This run uses the ASAP7 PDK with modified .lib files. The gates' delay, capacitance and power values were changed, so the results differ from those of the original ASAP7. The other PDK files (.lef, .gds, wire RC) are unchanged.

<file path="src/rtl/router_ctrl_fsm.sv">
// Router control FSM: sequences header decode, payload load, FIFO-full stall and parity check.
// Optional feature: define ROUTER_CTRL_SOFT_RESET_EN to let the selected port's soft_reset abort a packet.
module router_ctrl_fsm (
  input  logic       clock,
  input  logic       reset,
  input  logic       pkt_valid,
  input  logic [1:0] data_in,
  input  logic       fifo_full,
  input  logic [2:0] fifo_empty,
  input  logic [2:0] soft_reset,
  input  logic       parity_done,
  input  logic       low_pkt_valid,
  output logic       detect_add,
  output logic       lfd_state,
  output logic       ld_state,
  output logic       laf_state,
  output logic       full_state,
  output logic       rst_int_reg,
  output logic       write_enb_reg,
  output logic       busy
);

  localparam logic [2:0] DECODE_ADDRESS     = 3'd0;
  localparam logic [2:0] LOAD_FIRST_DATA    = 3'd1;
  localparam logic [2:0] LOAD_DATA          = 3'd2;
  localparam logic [2:0] FIFO_FULL_STATE    = 3'd3;
  localparam logic [2:0] LOAD_AFTER_FULL    = 3'd4;
  localparam logic [2:0] LOAD_PARITY        = 3'd5;
  localparam logic [2:0] CHECK_PARITY_ERROR = 3'd6;
  localparam logic [2:0] WAIT_TILL_EMPTY    = 3'd7;

  logic [2:0] r_state;
  logic [2:0] w_next;
  logic [1:0] r_addr;
  logic [3:0] w_empty_ext;
  logic [3:0] w_soft_ext;

  // Padding to four entries lets address 3 index safely; it is never used to route.
  assign w_empty_ext = {1'b0, fifo_empty};
  assign w_soft_ext  = {1'b0, soft_reset};

  always_comb begin
    w_next = r_state;
    case (r_state)
      DECODE_ADDRESS: begin
        if (pkt_valid && (data_in != 2'd3)) begin
          w_next = w_empty_ext[data_in] ? LOAD_FIRST_DATA : WAIT_TILL_EMPTY;
        end
      end
      WAIT_TILL_EMPTY: begin
        if (w_empty_ext[r_addr]) w_next = LOAD_FIRST_DATA;
      end
      LOAD_FIRST_DATA: w_next = LOAD_DATA;
      LOAD_DATA: begin
        if (fifo_full)       w_next = FIFO_FULL_STATE;
        else if (!pkt_valid) w_next = LOAD_PARITY;
      end
      FIFO_FULL_STATE: begin
        if (!fifo_full) w_next = LOAD_AFTER_FULL;
      end
      LOAD_AFTER_FULL: begin
        if (parity_done)        w_next = DECODE_ADDRESS;
        else if (low_pkt_valid) w_next = LOAD_PARITY;
        else                    w_next = LOAD_DATA;
      end
      LOAD_PARITY:        w_next = CHECK_PARITY_ERROR;
      CHECK_PARITY_ERROR: w_next = fifo_full ? FIFO_FULL_STATE : DECODE_ADDRESS;
      default:            w_next = DECODE_ADDRESS;
    endcase
`ifdef ROUTER_CTRL_SOFT_RESET_EN
    // Only the port this packet is routed to may abort it.
    if ((r_state != DECODE_ADDRESS) && w_soft_ext[r_addr]) w_next = DECODE_ADDRESS;
`endif
  end

`ifndef ROUTER_CTRL_SOFT_RESET_EN
  logic w_unused_soft_reset;
  assign w_unused_soft_reset = ^w_soft_ext;
`endif

  always_ff @(posedge clock or posedge reset) begin
    if (reset) begin
      r_state <= DECODE_ADDRESS;
      r_addr  <= 2'd0;
    end else begin
      r_state <= w_next;
      if ((r_state == DECODE_ADDRESS) && (w_next != DECODE_ADDRESS)) r_addr <= data_in;
    end
  end

  assign detect_add    = (r_state == DECODE_ADDRESS);
  assign lfd_state     = (r_state == LOAD_FIRST_DATA);
  assign ld_state      = (r_state == LOAD_DATA);
  assign laf_state     = (r_state == LOAD_AFTER_FULL);
  assign full_state    = (r_state == FIFO_FULL_STATE);
  assign rst_int_reg   = (r_state == CHECK_PARITY_ERROR);
  assign write_enb_reg = (r_state == LOAD_DATA) || (r_state == LOAD_PARITY) ||
                         (r_state == LOAD_AFTER_FULL);
  assign busy          = !((r_state == DECODE_ADDRESS) || (r_state == LOAD_DATA));

endmodule

</file>
<file path="config.mk">
export PLATFORM = asap7
export DESIGN_NAME = router_ctrl_fsm
export DESIGN_NICKNAME = d
export VERILOG_FILES = /design/src/rtl/router_ctrl_fsm.sv
export SDC_FILE = /design/constraint.sdc
export NUM_CORES = 1
export LEC_CHECK = 0
export BC_NLDM_LIB_FILES = /design/modified/asap7sc7p5t_AO_RVT_FF_nldm_211120.lib /design/modified/asap7sc7p5t_INVBUF_RVT_FF_nldm_220122.lib /design/modified/asap7sc7p5t_OA_RVT_FF_nldm_211120.lib /design/modified/asap7sc7p5t_SIMPLE_RVT_FF_nldm_211120.lib /design/modified/asap7sc7p5t_SEQ_RVT_FF_nldm_220123.lib
export BUFFER_PORTS_ARGS = -buffer_cell BUFx2_ASAP7_75t_R
export CORE_MARGIN = 1.5
export CORE_UTILIZATION = 28
export CORNER = BC
export DETAILED_ROUTE_END_ITERATION = 10
export PLACE_DENSITY_LB_ADDON = 0.15
export SLEW_MARGIN = 20
export SYNTH_ARGS = -nofsm -noshare
export SYNTH_HDL_FRONTEND = slang
export SYNTH_SLANG_ARGS = --single-unit
</file>
<file path="constraint.sdc">
# times in ps, capacitances in fF
create_clock -name clock -period 140 [get_ports clock]
set_input_delay 21 -clock clock [delete_from_list [all_inputs] [get_ports clock]]
set_output_delay 21 -clock clock [all_outputs]
set_load 0.5 [all_outputs]
</file>
<file path="asap7_excerpts/config.mk">
# Excerpt of asap7/config.mk
# A value set with ?= is a default, which the design's own settings replace.
export DONT_USE_CELLS          = *x1p*_ASAP7* *xp*_ASAP7*
export DONT_USE_CELLS          += SDF* ICG*
export PLACE_DENSITY ?= 0.60
export MIN_ROUTING_LAYER       ?= M2
export MIN_CLK_ROUTING_LAYER   ?= M4
export MAX_ROUTING_LAYER       ?= M7
</file>
<file path="asap7_excerpts/tech.lef">
# Excerpt of asap7/lef/asap7_tech_1x_201209.lef
LAYER M1
  TYPE ROUTING ;
  DIRECTION VERTICAL ;
  PITCH 0.036 ;
  WIDTH 0.018 ;
END M1
LAYER M2
  TYPE ROUTING ;
  DIRECTION HORIZONTAL ;
  WIDTH 0.018 ;
  PITCH 0.045 0.036 ;
END M2
LAYER M3
  TYPE ROUTING ;
  DIRECTION VERTICAL ;
  PITCH 0.036 ;
  WIDTH 0.018 ;
END M3
LAYER M4
  TYPE ROUTING ;
  DIRECTION HORIZONTAL ;
  PITCH 0.048 ;
  WIDTH 0.024 ;
END M4
LAYER M5
  TYPE ROUTING ;
  DIRECTION VERTICAL ;
  PITCH 0.048 ;
  WIDTH 0.024 ;
END M5
LAYER M6
  TYPE ROUTING ;
  DIRECTION HORIZONTAL ;
  PITCH 0.064 ;
  WIDTH 0.032 ;
END M6
LAYER M7
  TYPE ROUTING ;
  DIRECTION VERTICAL ;
  PITCH 0.064 ;
  WIDTH 0.032 ;
  TYPE ROUTING ;
  DIRECTION VERTICAL ;
END M7
# Excerpt of asap7/lef/asap7sc7p5t_28_R_1x_220121a.lef
SITE asap7sc7p5t
  CLASS CORE ;
  SIZE 0.054 BY 0.270 ;
END asap7sc7p5t
</file>
<file path="asap7_excerpts/setRC.tcl">
# Excerpt of asap7/setRC.tcl
# kohm/um and fF/um, for estimates until the routed wires are extracted.
set_layer_rc -layer M2 -resistance 4.62311E-02 -capacitance 1.84542E-01
set_layer_rc -layer M3 -resistance 3.63251E-02 -capacitance 1.53955E-01
set_layer_rc -layer M4 -resistance 2.03083E-02 -capacitance 1.89434E-01
set_layer_rc -layer M5 -resistance 1.93005E-02 -capacitance 1.71593E-01
set_layer_rc -layer M6 -resistance 1.18619E-02 -capacitance 1.76146E-01
set_layer_rc -layer M7 -resistance 1.25311E-02 -capacitance 1.47030E-01
set_wire_rc -signal -resistance 3.23151E-02 -capacitance 1.73323E-01
set_wire_rc -clock -resistance 5.13971E-02 -capacitance 1.44549E-01
</file>
<file path="asap7_excerpts/modified/cells.lib">
/* modified .lib (not the original values) */
/* An excerpt, not the whole library; the values are the modified ones that the flow read. It holds,
   for a selection of cell families, the type with the most total area after synthesis of run 1. It
   also covers part of the worst setup path after synthesis of run 1. Delay tables are given for
   some arcs of that path, cut to the rows and columns near its slews and loads. Of an arc's
   conditions, only those that set its delay on the path are kept. Further tables are examples, with
   their first few index points only. All files have the units and conditions of the first.
   Everything else is left out. */
/* /design/modified/asap7sc7p5t_AO_RVT_FF_nldm_211120.lib (modified) */
library (asap7sc7p5t_AO_RVT_FF_nldm_211120) {
  delay_model : table_lookup;
  capacitive_load_unit (1,ff);
  leakage_power_unit : "1pW";
  time_unit : "1ps";
  voltage_unit : "1V";
  nom_voltage : 0.77;
  lu_table_template (delay_template_7x7_x1) {
    variable_1 : input_net_transition;
    variable_2 : total_output_net_capacitance;
  }
  power_lut_template (power_template_7x7_x1) {
    variable_1 : input_transition_time;
    variable_2 : total_output_net_capacitance;
  }
  cell (AO21x1_ASAP7_75t_R) {
    area : 0.08748;
    leakage_power () {
      value : 165.671;
    }
    pin (Y) {
      direction : output;
      function : "(A1 * A2) + (B)";
      internal_power () {
        related_pin : "B";
        when : "(!A1 * !A2)";
        rise_power (power_template_7x7_x1) {
          index_1 ("5, 10");
          index_2 ("0.72, 1.44, 2.88");
          values ( \
            "0.0884397, 0.0926003, 0.0962085", \
            "0.0841932, 0.0876168, 0.0913514" \
          );
        }
      }
    }
    pin (A1) {
      direction : input;
      capacitance : 0.496006;
      rise_capacitance : 0.496006;
      fall_capacitance : 0.489278;
    }
    pin (A2) {
      direction : input;
      capacitance : 0.507338;
      rise_capacitance : 0.507338;
      fall_capacitance : 0.507201;
    }
    pin (B) {
      direction : input;
      capacitance : 0.50757;
      rise_capacitance : 0.501454;
      fall_capacitance : 0.50757;
    }
  }
  cell (AOI21x1_ASAP7_75t_R) {
    area : 0.11664;
    pin (Y) {
      direction : output;
      function : "(!A1 * !B) + (!A2 * !B)";
      timing () {
        related_pin : "B";
        timing_sense : negative_unate;
        timing_type : combinational;
        when : "(A1 * !A2)";
        cell_rise (delay_template_7x7_x1) {
          index_1 ("5, 10");
          index_2 ("0.72, 1.44");
          values ( \
            "8.02871, 10.0385", \
            "9.58727, 11.6204" \
          );
        }
      }
    }
    pin (A1) {
      direction : input;
      capacitance : 0.991832;
      rise_capacitance : 0.978624;
      fall_capacitance : 0.991832;
    }
    pin (A2) {
      direction : input;
      capacitance : 0.871816;
      rise_capacitance : 0.871072;
      fall_capacitance : 0.871816;
    }
    pin (B) {
      direction : input;
      capacitance : 0.993296;
      rise_capacitance : 0.993296;
      fall_capacitance : 0.991304;
    }
  }
}
/* /design/modified/asap7sc7p5t_INVBUF_RVT_FF_nldm_220122.lib (modified) */
library (asap7sc7p5t_INVBUF_RVT_FF_nldm_211120) {
  lu_table_template (delay_template_7x7_x1) {
    variable_1 : input_net_transition;
    variable_2 : total_output_net_capacitance;
  }
  cell (BUFx3_ASAP7_75t_R) {
    area : 0.08748;
    pin (Y) {
      direction : output;
      function : "A";
      timing () {
        related_pin : "A";
        timing_sense : positive_unate;
        timing_type : combinational;
        cell_fall (delay_template_7x7_x1) {
          index_1 ("5, 10, 20");
          index_2 ("2.88, 5.76");
          values ( \
            "10.7528, 12.8716", \
            "12.0126, 14.1261", \
            "14.4154, 16.5329" \
          );
        }
      }
    }
    pin (A) {
      direction : input;
      capacitance : 0.714318;
      rise_capacitance : 0.714167;
      fall_capacitance : 0.714318;
    }
  }
  cell (BUFx6f_ASAP7_75t_R) {
    area : 0.1458;
    leakage_power () {
      value : 547.953;
    }
    pin (Y) {
      direction : output;
      function : "A";
    }
    pin (A) {
      direction : input;
      capacitance : 1.37315;
      rise_capacitance : 1.37315;
      fall_capacitance : 1.36951;
    }
  }
  cell (INVx1_ASAP7_75t_R) {
    area : 0.04374;
    leakage_power () {
      value : 66.8632;
    }
    pin (Y) {
      direction : output;
      function : "!A";
    }
    pin (A) {
      direction : input;
      capacitance : 0.587996;
      rise_capacitance : 0.587963;
      fall_capacitance : 0.587996;
    }
  }
  cell (INVx3_ASAP7_75t_R) {
    area : 0.0729;
    pin (Y) {
      direction : output;
      function : "!A";
      timing () {
        related_pin : "A";
        timing_sense : negative_unate;
        timing_type : combinational;
        cell_fall (delay_template_7x7_x1) {
          index_1 ("20, 40");
          index_2 ("2.88, 5.76, 11.52");
          values ( \
            "5.60118, 7.86719, 11.3643", \
            "7.05609, 10.1067, 14.7668" \
          );
        }
      }
    }
    pin (A) {
      direction : input;
      capacitance : 1.68513;
      rise_capacitance : 1.68446;
      fall_capacitance : 1.68513;
    }
  }
}
/* /design/modified/asap7sc7p5t_OA_RVT_FF_nldm_211120.lib (modified) */
library (asap7sc7p5t_OA_RVT_FF_nldm_211120) {
  lu_table_template (delay_template_7x7_x1) {
    variable_1 : input_net_transition;
    variable_2 : total_output_net_capacitance;
  }
  cell (OA211x2_ASAP7_75t_R) {
    area : 0.11664;
    leakage_power () {
      value : 287.859;
    }
    pin (Y) {
      direction : output;
      function : "(A1 * B * C) + (A2 * B * C)";
      timing () {
        related_pin : "A1";
        timing_sense : positive_unate;
        timing_type : combinational;
        cell_rise (delay_template_7x7_x1) {
          index_1 ("5, 10");
          index_2 ("1.44, 2.88");
          values ( \
            "18.0039, 20.6865", \
            "19.3242, 21.9178" \
          );
        }
      }
    }
    pin (A1) {
      direction : input;
      capacitance : 0.503284;
      rise_capacitance : 0.499074;
      fall_capacitance : 0.503284;
    }
    pin (A2) {
      direction : input;
      capacitance : 0.53049;
      rise_capacitance : 0.530162;
      fall_capacitance : 0.53049;
    }
    pin (B) {
      direction : input;
      capacitance : 0.406426;
      rise_capacitance : 0.406426;
      fall_capacitance : 0.400171;
    }
    pin (C) {
      direction : input;
      capacitance : 0.415953;
      rise_capacitance : 0.415953;
      fall_capacitance : 0.408402;
    }
  }
}
/* /design/modified/asap7sc7p5t_SIMPLE_RVT_FF_nldm_211120.lib (modified) */
library (asap7sc7p5t_SIMPLE_RVT_FF_nldm_250407) {
  lu_table_template (delay_template_7x7) {
    variable_1 : input_net_transition;
    variable_2 : total_output_net_capacitance;
  }
  power_lut_template (power_template_7x7) {
    variable_1 : input_transition_time;
    variable_2 : total_output_net_capacitance;
  }
  cell (AND3x1_ASAP7_75t_R) {
    area : 0.08748;
    cell_leakage_power : 116.713;
    leakage_power () {
      value : 116.713;
    }
    pin (Y) {
      direction : output;
      function : "(A * B * C)";
      timing () {
        related_pin : "A";
        timing_sense : positive_unate;
        timing_type : combinational;
        cell_rise (delay_template_7x7) {
          index_1 ("5, 10");
          index_2 ("0.72, 1.44");
          values ( \
            "11.3844, 13.2347", \
            "12.292, 14.132" \
          );
        }
      }
      internal_power () {
        related_pin : "C";
        rise_power (power_template_7x7) {
          index_1 ("5, 10, 20");
          index_2 ("0.72, 1.44");
          values ( \
            "0.275215, 0.282689", \
            "0.2671, 0.274493", \
            "0.25957, 0.264407" \
          );
        }
      }
    }
    pin (A) {
      direction : input;
      capacitance : 0.509591;
      rise_capacitance : 0.508889;
      fall_capacitance : 0.509591;
    }
    pin (B) {
      direction : input;
      capacitance : 0.477709;
      rise_capacitance : 0.477709;
      fall_capacitance : 0.468995;
    }
    pin (C) {
      direction : input;
      capacitance : 0.503425;
      rise_capacitance : 0.503425;
      fall_capacitance : 0.494113;
    }
  }
  cell (NAND2x1_ASAP7_75t_R) {
    area : 0.08748;
    cell_leakage_power : 93.4692;
    leakage_power () {
      value : 93.4692;
    }
    pin (Y) {
      direction : output;
      function : "(!A) + (!B)";
      timing () {
        related_pin : "A";
        timing_sense : negative_unate;
        timing_type : combinational;
        cell_rise (delay_template_7x7) {
          index_1 ("5, 10");
          index_2 ("0.72, 1.44");
          values ( \
            "6.66925, 8.39119", \
            "8.07882, 9.81105" \
          );
        }
      }
    }
    pin (A) {
      direction : input;
      capacitance : 0.927923;
      rise_capacitance : 0.927923;
      fall_capacitance : 0.898967;
    }
    pin (B) {
      direction : input;
      capacitance : 0.929273;
      rise_capacitance : 0.927888;
      fall_capacitance : 0.929273;
    }
  }
  cell (NOR3x1_ASAP7_75t_R) {
    area : 0.16038;
    cell_leakage_power : 131.399;
    leakage_power () {
      value : 131.399;
    }
    pin (Y) {
      direction : output;
      function : "(!A * !B * !C)";
      timing () {
        related_pin : "A";
        timing_sense : negative_unate;
        timing_type : combinational;
        cell_rise (delay_template_7x7) {
          index_1 ("5, 10");
          index_2 ("0.72, 1.44, 2.88");
          values ( \
            "6.09066, 7.96459, 11.5672", \
            "7.32767, 9.22671, 12.8394" \
          );
        }
      }
    }
    pin (A) {
      direction : input;
      capacitance : 1.07642;
      rise_capacitance : 1.07642;
      fall_capacitance : 1.07289;
    }
    pin (B) {
      direction : input;
      capacitance : 1.04737;
      rise_capacitance : 1.01042;
      fall_capacitance : 1.04737;
    }
    pin (C) {
      direction : input;
      capacitance : 1.0179;
      rise_capacitance : 0.976927;
      fall_capacitance : 1.0179;
    }
  }
  cell (OR4x1_ASAP7_75t_R) {
    area : 0.10206;
    pin (Y) {
      direction : output;
      function : "(A) + (B) + (C) + (D)";
      timing () {
        related_pin : "C";
        timing_sense : positive_unate;
        timing_type : combinational;
        cell_fall (delay_template_7x7) {
          index_1 ("5, 10");
          index_2 ("0.72, 1.44, 2.88");
          values ( \
            "25.2611, 28.1723, 32.9238", \
            "26.1634, 29.0612, 33.818" \
          );
        }
      }
    }
    pin (A) {
      direction : input;
      capacitance : 0.545252;
      rise_capacitance : 0.545252;
      fall_capacitance : 0.543965;
    }
    pin (B) {
      direction : input;
      capacitance : 0.509325;
      rise_capacitance : 0.49978;
      fall_capacitance : 0.509325;
    }
    pin (C) {
      direction : input;
      capacitance : 0.508237;
      rise_capacitance : 0.497723;
      fall_capacitance : 0.508237;
    }
    pin (D) {
      direction : input;
      capacitance : 0.523268;
      rise_capacitance : 0.511836;
      fall_capacitance : 0.523268;
    }
  }
  cell (OR4x2_ASAP7_75t_R) {
    area : 0.11664;
    cell_leakage_power : 170.671;
    leakage_power () {
      value : 170.671;
    }
    pin (Y) {
      direction : output;
      function : "(A) + (B) + (C) + (D)";
      timing () {
        related_pin : "B";
        timing_sense : positive_unate;
        timing_type : combinational;
        cell_rise (delay_template_7x7) {
          index_1 ("10, 20");
          index_2 ("1.44, 2.88");
          values ( \
            "13.8471, 16.106", \
            "16.5256, 18.7999" \
          );
        }
      }
    }
    pin (A) {
      direction : input;
      capacitance : 0.545271;
      rise_capacitance : 0.545271;
      fall_capacitance : 0.544318;
    }
    pin (B) {
      direction : input;
      capacitance : 0.509595;
      rise_capacitance : 0.499887;
      fall_capacitance : 0.509595;
    }
    pin (C) {
      direction : input;
      capacitance : 0.507697;
      rise_capacitance : 0.497574;
      fall_capacitance : 0.507697;
    }
    pin (D) {
      direction : input;
      capacitance : 0.522663;
      rise_capacitance : 0.511291;
      fall_capacitance : 0.522663;
    }
  }
  cell (TIEHIx1_ASAP7_75t_R) {
    area : 0.04374;
    cell_leakage_power : 2.04969;
    leakage_power () {
      value : 2.04969;
    }
    pin (H) {
      direction : output;
      function : "1";
    }
  }
}
/* /design/modified/asap7sc7p5t_SEQ_RVT_FF_nldm_220123.lib (modified) */
library (asap7sc7p5t_SEQ_RVT_FF_nldm_220123) {
  lu_table_template (delay_template_7x7) {
    variable_1 : input_net_transition;
    variable_2 : total_output_net_capacitance;
  }
  power_lut_template (passive_power_template_7x1) {
    variable_1 : input_transition_time;
  }
  cell (DFFASRHQNx1_ASAP7_75t_R) {
    area : 0.37908;
    leakage_power () {
      value : 244.059;
    }
    pin (QN) {
      direction : output;
      function : "IQN";
      timing () {
        related_pin : "CLK";
        timing_sense : non_unate;
        timing_type : rising_edge;
        cell_rise (delay_template_7x7) {
          index_1 ("5, 10, 20");
          index_2 ("1.44, 2.88, 5.76");
          values ( \
            "28.7378, 32.8768, 39.7482", \
            "29.8207, 33.9617, 40.8317", \
            "31.7435, 35.8842, 42.7563" \
          );
        }
      }
    }
    pin (CLK) {
      direction : input;
      capacitance : 0.347175;
      rise_capacitance : 0.347175;
      fall_capacitance : 0.347041;
      internal_power () {
        when : "(!D * !RESETN * !SETN * !QN)";
        rise_power (passive_power_template_7x1) {
          index_1 ("5, 10");
          values ( \
            "0.344535, 0.33955" \
          );
        }
      }
    }
    pin (D) {
      direction : input;
      capacitance : 0.430166;
      rise_capacitance : 0.430166;
      fall_capacitance : 0.428153;
    }
    pin (RESETN) {
      direction : input;
      capacitance : 0.554007;
      rise_capacitance : 0.554007;
      fall_capacitance : 0.552209;
    }
    pin (SETN) {
      direction : input;
      capacitance : 0.803477;
      rise_capacitance : 0.801856;
      fall_capacitance : 0.803477;
    }
    ff (IQN,IQNN) {
      clear : "!SETN";
      clocked_on : "CLK";
      next_state : "!D";
      preset : "!RESETN";
    }
  }
}
</file>
Results with the modified .lib:
======== Cells and area after synthesis of run 1, for the excerpt's cell types ========
cells by type
  cell                           count  area of all instances (um2)
  DFFASRHQNx1                    5      1.895
  AND3x1                         8      0.700
  AO21x1                         5      0.437
  INVx1                          9      0.394
  AOI21x1                        2      0.233
  OA211x2                        2      0.233
  OR4x2                          2      0.233
  NOR3x1                         1      0.160
  BUFx6f                         1      0.146
  OR4x1                          1      0.102
  BUFx3                          1      0.087
  NAND2x1                        1      0.087
  INVx3                          1      0.073
  TIEHIx1                        1      0.044
  types not in the excerpt (11)  17     1.866
  total                          57     6.692

======== Cell delays on the worst setup path before layout of run 1 ========
OpenSTA, ideal clock, no wires.
start of the path
  kind .................................... register -> register
  clock arrival at the launching flip-flop .. 0.0 ps
arcs
  cell         pins     edges       input slew (ps)  fanout  output load (fF)  arc delay (ps)  arrival at the output (ps)
  DFFASRHQNx1  CLK->QN  rise->rise  0.0              7       5.10              37.1            37.1
  INVx3        A->Y     rise->fall  28.4             8       4.33              7.5             44.6
  OR4x1        C->Y     fall->fall  9.2              1       0.71              26.0            70.6
  BUFx3        A->Y     fall->fall  10.0             6       5.20              13.7            84.3
  AOI21x1      B->Y     fall->rise  9.3              2       1.00              10.1            94.5
  OR4x2        B->Y     rise->rise  12.8             1       0.43              13.0            107.5
at the end point
  arrival ................................. 107.5 ps
  required time ........................... 129.7 ps
  setup slack ............................. 22.3 ps

Results with the modified .lib:
==> reports/metrics.yaml, run 1 <==
status: "finished, final reports clean"
ys_types: 25
yosys.area.top_type: "DFFASRHQNx1"
hold_violations: 0
max_slew.worst_pin.slew_ps: 25.32
firstDrtPassIters: 2
synthAdderAreaFrac_pct: 0
synth-simple-area-share_pct: 29.85
cp_max_fo: 6
final_max_slew_viol_count: 0
max_freq_ghz: 7.562
netlist_area_um2: 6.692
first_global_vias: 578
ir_drop_mv: 10.79
dieHeight_um: 7.888
drv_cap: 0
synthTopCellsByArea: "DFFASRHQNx1 (28%), AND3x1 (10%), AO21x1 (6.5%)"
dpl-instance-area_um2: 9.113
clock_latency_ps: 20
fp-row-count: 17
rsz0062_at_grt: "false"
core_area_um2: 22.31
tritoncts: "built"
place.port_buffers: 18
synth_comb_area_leader: "simple AND/OR/NAND/NOR gates"
finClkSkew_ps: 0.8015
ys_ff_latch: 5
syn_to_final_growth_pct: 41.62
root_buffer: "BUFx2"
gr-usage-all-layers_pct: 3.051
avgSynthCellArea_um2: 0.1174
nNetsFinal: 99
grt_pass1_wl_um: 234
final_common_cell: "BUFx2"
drc: 0
h-tree-depth: 1
final.fill_count: 153
slew_headroom_pct: 92.09
hold_slack_ps: 2.826
layout_common_cells: "BUFx2 (21), INVx1 (10), AND3x1 (8)"
postLayoutCellArea_um2: 9.477
cts.clk_slew.worst_paths_ps: 6
crit_required_ps: 119
dieWidth_um: 7.888
p_per_area_nw_per_um2: 44130
synthCells: 57
drt-initial-drc-count: 14
hold_class: "in -> async"
start_kind: "register"
fin_setup_tns_ps: 0
finalSetupViolCount: 0
cts_num_sinks: 5
cts_made_buffers: 3
worstSetupPathType: "reg -> out"
grt_start_max_net_pins: 11
drtAntennaViolNets: 0
place_hpwl_um: 124.8
n_antenna_cell: 0
cp-end-kind: "output port"
finalCriticalPeriod_ps: 132.2
wirelength_um: 144
fin_crit_sh_pct: 94.45
vias: 566
wire_per_inst_um: 1.220
p_leak_nw: 8.918
cp.arrival_ps: 111
gp_congestion: 0.4863
synth_seq_area_share_pct: 28.32
dieArea_um2: 62.22
drive_gt1_share_pct: 46.43
avgViaCountPerCell: 4.797
yosysWarnings: 1
yosysTopAreaCellShare_pct: 28.32
synthXorXnorAreaFrac_pct: 0
initial_core_util_pct: 30.00
clk_path_buf_depth: 2
synth_compound_area_share_pct: 29.85
gr-total-overflow: 0
pin_count: 22
## final timing paths
path                                        from                     to  slack (ps)  cells past startpoint
max                         r_state[2]$_DFF_PP0_          write_enb_reg           8                      5
min                                        reset   r_state[2]$_DFF_PP0_           3                      2
max reg2reg                 r_state[0]$_DFF_PP0_   r_state[1]$_DFF_PP0_          14                      4
min reg2reg                r_addr[1]$_DFFE_PP0P_  r_addr[1]$_DFFE_PP0P_          39                      2
max in group asynchronous                  reset  r_addr[0]$_DFFE_PP0P_         129                      2
min in group clock                    data_in[0]  r_addr[0]$_DFFE_PP0P_          21                      2
## synth_stat cells
master,instances
NOR2x1,1
INVx1,9
BUFx3,1
AO32x1,1
OA211x2,2
NAND2x1,1
AND2x2,4
BUFx6f,1
DFFASRHQNx1,5
TIEHIx1,1
INVx3,1
NOR3x1,1
AOI211x1,1
AOI21x1,2
AND3x1,8
OR3x2,1
OR4x1,1
OA21x2,2
AO21x1,5
AO22x1,1
OAI21x1,2
OR4x2,2
INVx2,1
OR3x1,2
AO211x2,1
## registers in the layout, indices dropped and copies added (netlist names)
signal / count
r_addr: 2
r_state: 3
## logic make-up (layout without fill, tap and decap cells)
family | count (synthesis) | in the layout
other | 1 | 5
buffers and inverters | 13 | 36
AND/OR/NAND/NOR | 21 | 21
AO/OA/AOI/OAI | 17 | 17
flip-flops | 5 | 5
## final cells by class
class / count / area (um^2) / share of cell area, %
clock inverters: 1 / 0.04374 / 0.4615
repair buffers: 21 / 1.575 / 16.62
well taps: 34 / 0.9914 / 10.46
multi-input cells: 38 / 4.010 / 42.31
clock buffers: 3 / 0.2187 / 2.308
flip-flops and latches: 5 / 1.895 / 20.00
tie cells: 5 / 0.2187 / 2.308
inverters: 11 / 0.5249 / 5.538
## power breakdown
group	switching [W]	internal, W	total (W)	leakage, nW
registers	0.0000289	0.0000978	0.000127	0.746
clock network	0.0000189	0.0000206	0.0000395	0.307
logic	0.000118	0.000134	0.000252	7.86
## worst max-delay path: stages, from the launching register on
cell and delay [ps]:
DFFASRHQNx1 32, BUFx3 15, NAND2x1 8, NOR2x1 9, AO21x1 17, BUFx2 10
## routing by layer
layer,track usage [%],wire length [um]
M3,5.154,58
M5,2.659,11
M7,0,0
M6,0,0
M2,6.273,58
M4,1.101,16
## stage by stage
stage / util (%) / setup slack (ps) / power (W) / std cells
finish: 42.48 / 7.766 / 0.0004182 / 118
floorplan: - / 22.25 / 0.0003153 / 61
CTS: 42.03 / 4.495 / 0.0004175 / 117
detailed placement: 40.85 / 6.567 / 0.0003777 / 113
global placement: 40.85 / 6.833 / 0.0003771 / 113
global route: 42.48 / 3.093 / 0.0004417 / 118
## what timing repair did
action                                  4_1_cts  5_1_grt
resized for setup                             0        1
endpoints found under the setup margin        0        3
hold buffers                                  0        0
setup buffers                                 0        1
Power figures use the tool's default switching activity.
==> run 2: changes to the inputs <==
Settings changed: CORE_AREA from default to 1.5 1.5 5.6 5.8, CORE_MARGIN 1.5 to default, CORE_UTILIZATION 28 to default, DIE_AREA from default to 0 0 7.1 7.3, MAX_ROUTING_LAYER from default to M5.
Clock period 140 ps to 164 ps, I/O delays scaled along.
Results with the modified .lib:
==> run 2 against run 1 <==
Compared with the run above:
- register-to-register slack improved by 16 ps
- largest cell class unchanged
- highest routed layer unchanged
- core utilization up 13 points
- via count up 3.0%
- critical path depth decreased by 1
- power shrank 17%
- cell count shrank 5.1%
- design area down 3.2%
- clock power decreased by 17%
==> reports/metrics.yaml, run 2 (synthesized netlist as in run 1, its figures left out) <==
status: "finished, final reports clean"  # unchanged
wl_m2_um: 53  # was 58 um
drive_gt1_share_pct: 43.90  # was 46.43%
p_leak_nw: 8.495  # was 8.918 nW
wl_m4_um: 8  # was 16 um
drv_cap: 0  # unchanged
tritoncts: "built"  # unchanged
fin_crit_sh_pct: 84.20
p_per_area_nw_per_um2: 37900  # was 44130 nW/um^2
gr-usage-all-layers_pct: 4.838  # was 3.051%
final_common_cell: "BUFx2"  # unchanged
max_slew.worst_pin.slew_ps: 38.56  # was 25.32 ps
ir_drop_mv: 8.349  # was 10.79 mV
rsz0062_at_grt: "false"  # unchanged
clk_path_buf_depth: 2  # unchanged
avgViaCountPerCell: 5.205  # was 4.797
critPathSlowestCell: "DFFASRHQNx1"  # unchanged
cp_max_fo: 9  # was 6
first_global_vias: 571  # was 578
fp-row-count: 15  # was 17
final_max_slew_viol_count: 0  # unchanged
place.port_buffers: 18  # unchanged
crit_required_ps: 139  # was 119 ps
finClkSkew_ps: 0.7376  # was 0.8015 ps
cp-end-kind: "output port"  # unchanged
finalCriticalPeriod_ps: 138.1
m3_length_um: 63  # was 58 um
n_antenna_cell: 0  # unchanged
hold_class: "in -> async"  # unchanged
layout_common_cells: "BUFx2 (21), INVx1 (10), AND3x1 (8)"  # unchanged
place_hpwl_um: 116  # was 124.8 um
cts_num_sinks: 5  # unchanged
ctsResizeCount: 0  # unchanged
top_register: "r_state"  # unchanged
firstDrtPassIters: 2  # unchanged
post_cts.repair.setup_buffers: 0  # unchanged
largestRegisters: "r_state: 3 flops, r_addr: 2 flops"  # unchanged
worstSetupPathType: "reg -> out"  # unchanged
dieArea_um2: 51.83  # was 62.22 um^2
drc: 0  # unchanged
worst_path_dominant_cell_family: "flip-flops"  # unchanged
wire_per_inst_um: 1.214  # was 1.220 um
core_area_um2: 16.40  # was 22.31 um^2
start_kind: "register"  # unchanged
clock_latency_ps: 19  # was 20 ps
vias: 583  # was 566
largest_register_ffs: 3  # unchanged
grt_pass1_wl_um: 238  # was 234 um
pin_count: 22  # unchanged
gp_congestion: 0.5473  # was 0.4863
hold_violations: 0  # unchanged
hold_buffers: 0  # unchanged
initial_core_util_pct: 40.80  # was 30.00%
wirelength_um: 136  # was 144 um
drt-initial-drc-count: 31  # was 14
crit_buf_inv: 1  # was 2
gr-total-overflow: 0  # unchanged
drtAntennaViolNets: 0  # unchanged
root_buffer: "BUFx2"  # unchanged
fin_setup_tns_ps: 0  # unchanged
cp.arrival_ps: 114  # was 111 ps
slew_headroom_pct: 87.95  # was 92.09%
grt_start_max_net_pins: 11  # unchanged
h-tree-depth: 1  # unchanged
finalSetupViolCount: 0  # unchanged
cts_made_buffers: 3  # unchanged
cts.clk_slew.worst_paths_ps: 6  # about the same
hold_slack_ps: 6.596  # was 2.826 ps
slowest_delay_ps: 42  # was 32 ps
cp_cell_sequence: "NAND2x1 -> NOR2x1 -> AO21x1 -> BUFx2"  # was BUFx3 -> NAND2x1 -> NOR2x1 -> AO21x1 -> BUFx2
syn_to_final_growth_pct: 37.04  # was 41.62%
max_freq_ghz: 7.241
dieHeight_um: 7.300  # was 7.888 um
nNetsFinal: 97  # was 99
dieWidth_um: 7.100  # was 7.888 um
## run 2: worst reg2reg max path: stages (launching register included)
cell and delay (ps):
DFFASRHQNx1 40, INVx3 10, OR4x1 42, AOI21x1 17
OR4x2 15
## run 2: path summary, 6_finish.rpt
path | startpoint | end | slack (ps) | cells past startpoint
min reg2reg | r_addr[1]$_DFFE_PP0P_ | r_addr[1]$_DFFE_PP0P_ | 40 | 2
min in group clock | data_in[0] | r_addr[0]$_DFFE_PP0P_ | 24 | 2
max | r_state[0]$_DFF_PP0_ | write_enb_reg | 26 | 4
max reg2reg | r_state[2]$_DFF_PP0_ | r_state[1]$_DFF_PP0_ | 30 | 4
min | reset | r_addr[1]$_DFFE_PP0P_ | 7 | 2
max in group asynchronous | reset | r_state[2]$_DFF_PP0_ | 150 | 2
## run 2: layout make-up
cell class                 instances  area (um^2)
clock buffer                       3       0.2187
tie                                5       0.2187
timing repair buffer              19        1.400
tap                               30       0.8748
fill                             104        7.232
sequential                         5        1.895
clock inverter                     1      0.04374
inverter                          11       0.5249
multi-input combinational         38        3.995
## run 2: through the flow
stage	cell area (um^2)	power, W	std cells	utilization, %	setup slack [ps]
after floorplan	6.867	0.0002692	61	-	46.25
final	9.171	0.0003476	112	55.91	25.90
after global placement	8.908	0.0003171	108	54.31	31.36
after detailed placement	8.908	0.0003171	108	54.31	30.32
after global routing	9.171	0.0003679	112	55.91	21.17
after CTS	9.171	0.0003506	112	55.91	25.41
## run 2: power by group
part | internal, W | total (W) | switching, W
sequential | 0.0000836 | 0.000117 | 0.0000336
clock | 0.0000176 | 0.0000327 | 0.0000152
combinational | 0.000107 | 0.000198 | 0.0000909
total | 0.000208 | 0.000348 | 0.000140
## run 2: per-layer routing
layer | part of all wire, % | track usage, % | vias up
M1 | - | - | 243
M2 | 39 | 7.546 | 293
M3 | 46 | 6.494 | 30
M4 | 5.9 | 1.054 | 17
M5 | 7.4 | 3.308 | 0
M6 | 0 | - | 0
M7 | 0 | - | -
==> run 3: changes to the inputs <==
Clock period 164 ps to 115 ps, I/O delays scaled along.
Results with the modified .lib:
==> run 3 against run 2 <==
Compared with the run above:
- the run now ends with negative setup slack unresolved
- core utilization up 8.9 points
- combinational power up 110%
- global-route usage up 0.29 points
- sequential power up 26%
- power up 74%
- critical endpoint unchanged
- critical path type unchanged
- sequential share of layout area down 2.8 points
- design area up 16%
- hold slack better by 1.3 ps
- sequential cell count unchanged
==> reports/metrics.yaml, run 3 (synthesized netlist as in run 1, its figures left out) <==
status: "complete, but fails checks"  # was finished, final reports clean
violations: "negative setup slack"
cp_max_fo: 2  # was 9
wire_per_inst_um: 1.183  # was 1.214 um
root_buffer: "BUFx2"  # unchanged
cp-end-kind: "output port"  # unchanged
grt_start_max_net_pins: 11  # unchanged
final_max_slew_viol_count: 0  # unchanged
crit_path_frequent_cell: "BUFx3"
hold_slack_ps: 7.864  # was 6.596 ps
dieArea_um2: 51.83  # unchanged
p_int_w: 0.0003716  # was 0.0002079 W
p_sw_w: 0.0002322  # was 0.0001397 W
dieHeight_um: 7.300  # unchanged
seq_power_share_pct: 24.4  # was 33.7%
drt-initial-drc-count: 14  # was 31
n_antenna_cell: 0  # unchanged
layout_common_cells: "BUFx2 (17), BUFx3 (17), INVx1 (10)"  # was BUFx2 (21), INVx1 (10), AND3x1 (8)
p_comb_share_pct: 67.7  # was 56.9%
top_register: "r_state"  # unchanged
drc: 0  # unchanged
first_global_vias: 669  # was 571
layout_setup_ws_ps: -6.797  # was 25.90 ps
gr-usage-all-layers_pct: 5.132  # was 4.838%
worstSetupPathType: "reg -> out"  # unchanged
crit_path_end: "write_enb_reg"  # unchanged
crit_path_start: "r_state[2]$_DFF_PP0_"  # was r_state[0]$_DFF_PP0_
p_per_area_nw_per_um2: 56810  # was 37900 nW/um^2
worstReg2RegEnd: "r_addr[0]$_DFFE_PP0P_"  # was r_state[1]$_DFF_PP0_
pin_count: 22  # unchanged
power_frac_clock_pct: 7.9  # was 9.4%
cp.arrival_ps: 105  # was 114 ps
core_area_um2: 16.40  # unchanged
critPathSlowestCell: "DFFASRHQNx1"  # unchanged
drive_gt1_share_pct: 53.13  # was 43.90%
syn_to_final_growth_pct: 58.83  # was 37.04%
fp-row-count: 15  # unchanged
nNetsFinal: 111  # was 97
wirelength_um: 149  # was 136 um
reg2regPathDepth: 6  # was 4
fin_crit_sh_pct: 105.9
swShare_pct: 38.45  # was 40.18%
finalSetupViolCount: 6  # was 0
finalCriticalPeriod_ps: 121.8
rsz0062_at_grt: "true"  # was false
start_kind: "register"  # unchanged
firstDrtPassIters: 2  # unchanged
cp_cell_sequence: "BUFx3 -> NAND2x2 -> NOR2x1 -> AO21x1 -> BUFx3"  # was NAND2x1 -> NOR2x1 -> AO21x1 -> BUFx2
ir_drop_mv: 15.51  # was 8.349 mV
multi_input_area_um2: 4.053  # was 3.995 um^2
largestRegisters: "r_state: 3 flops, r_addr: 2 flops"  # unchanged
rr_startpoint: "r_state[2]$_DFF_PP0_"  # unchanged
cts.clk_slew.worst_paths_ps: 6  # about the same
clock_latency_ps: 20  # was 19 ps
crit_required_ps: 98  # was 139 ps
grt_pass1_wl_um: 258  # was 238 um
hold_violations: 0  # unchanged
dieWidth_um: 7.100  # unchanged
drtAntennaViolNets: 0  # unchanged
initial_core_util_pct: 40.80  # unchanged
largest_register_ffs: 3  # unchanged
cts_made_buffers: 3  # unchanged
finClkSkew_ps: 0.6314  # was 0.7376 ps
dpl-instance-area_um2: 9.521  # was 8.908 um^2
hold_class: "in -> async"  # unchanged
clk_path_buf_depth: 2  # unchanged
cts_num_sinks: 5  # unchanged
max_slew.worst_pin.slew_ps: 23.24  # was 38.56 ps
tritoncts: "built"  # unchanged
utilization_pct: 64.80  # was 55.91%
vias: 636  # was 583
r2r_slack_ps: -6  # was 30 ps
place_ws_ps: -3.073  # was 30.32 ps
h-tree-depth: 1  # unchanged
regArea_um2: 1.895  # unchanged
place_hpwl_um: 122.6  # was 116 um
place.port_buffers: 18  # unchanged
final.fill_count: 111  # was 104
max_freq_ghz: 8.210
avgViaCountPerCell: 5.048  # was 5.205
slew_headroom_pct: 92.74  # was 87.95%
gr-total-overflow: 0  # unchanged
slowest_delay_ps: 29  # was 42 ps
p_leak_nw: 11.54  # was 8.495 nW
postLayoutCellArea_um2: 10.63  # was 9.171 um^2
gp_congestion: 0.5132  # was 0.5473
drv_cap: 0  # unchanged
run 3: final cells by class:
class | instances | area share, %
Tap cell | 30 | 8.230
Clock inverter | 1 | 0.4115
Sequential cell | 5 | 17.83
Inverter | 11 | 4.938
Tie cell | 5 | 2.058
Timing Repair Buffer | 33 | 26.34
Multi-Input combinational cell | 38 | 38.13
Clock buffer | 3 | 2.058
run 3: how the worst min path moves through the flow:
stage                     slack (ps)   from  depth (start not counted)               endpoint
after detailed placement          20  reset                          2   r_state[2]$_DFF_PP0_
after CTS                          8  reset                          3  r_addr[1]$_DFFE_PP0P_
final                              8  reset                          3   r_state[2]$_DFF_PP0_
after global placement            21  reset                          2   r_state[2]$_DFF_PP0_
after floorplan                   10  reset                          1  r_addr[0]$_DFFE_PP0P_
after global routing               8  reset                          3  r_addr[1]$_DFFE_PP0P_
run 3: power by group through the flow:
stage	registers, W	clock network [W]	logic, W
finish	0.000147	0.0000475	0.000409
global placement	0.000158	0	0.000335
floorplan	0.000162	0	0.000222
detailed placement	0.000158	0	0.000337
CTS	0.000147	0.0000482	0.000394
global route	0.000149	0.0000522	0.000430
run 3: repair_timing:
action                                  4_1_cts  5_1_grt
pin swaps                                     1        2
endpoints found under the setup margin        6       10
hold buffers                                  1        0
hold endpoints to repair                      5        0
gates resized for setup                       3        6
setup buffers                                 5        1
run 3: worst max-delay path: cells and delay by family, from the launching register on:
family          cells  cell delay [ps]
compound gates      1               18
buf+inv             2               23
flops               1               29
simple gates        2               15
run 3: layer usage:
layer	part of all wire [%]	wire length [um]	GRT usage (%)	vias up
M5	6.7	10	2.884	0
M3	49	73	7.692	30
M6	0	0	-	0
M7	0	0	-	-
M1	-	-	-	271
M4	3.4	5	0.2433	15
M2	40	59	8.386	320
run 3: metrics by stage:
stage | total power, W | cells | TNS (ps)
2_1_floorplan | 0.0003839 | 61 | -8.647
3_3_place_gp | 0.0004929 | 115 | -7.473
3_5_place_dp | 0.0004952 | 115 | -8.562
4_1_cts | 0.0005895 | 125 | -25.47
5_1_grt | 0.0006310 | 126 | -56.64
6_report | 0.0006038 | 126 | -27.67
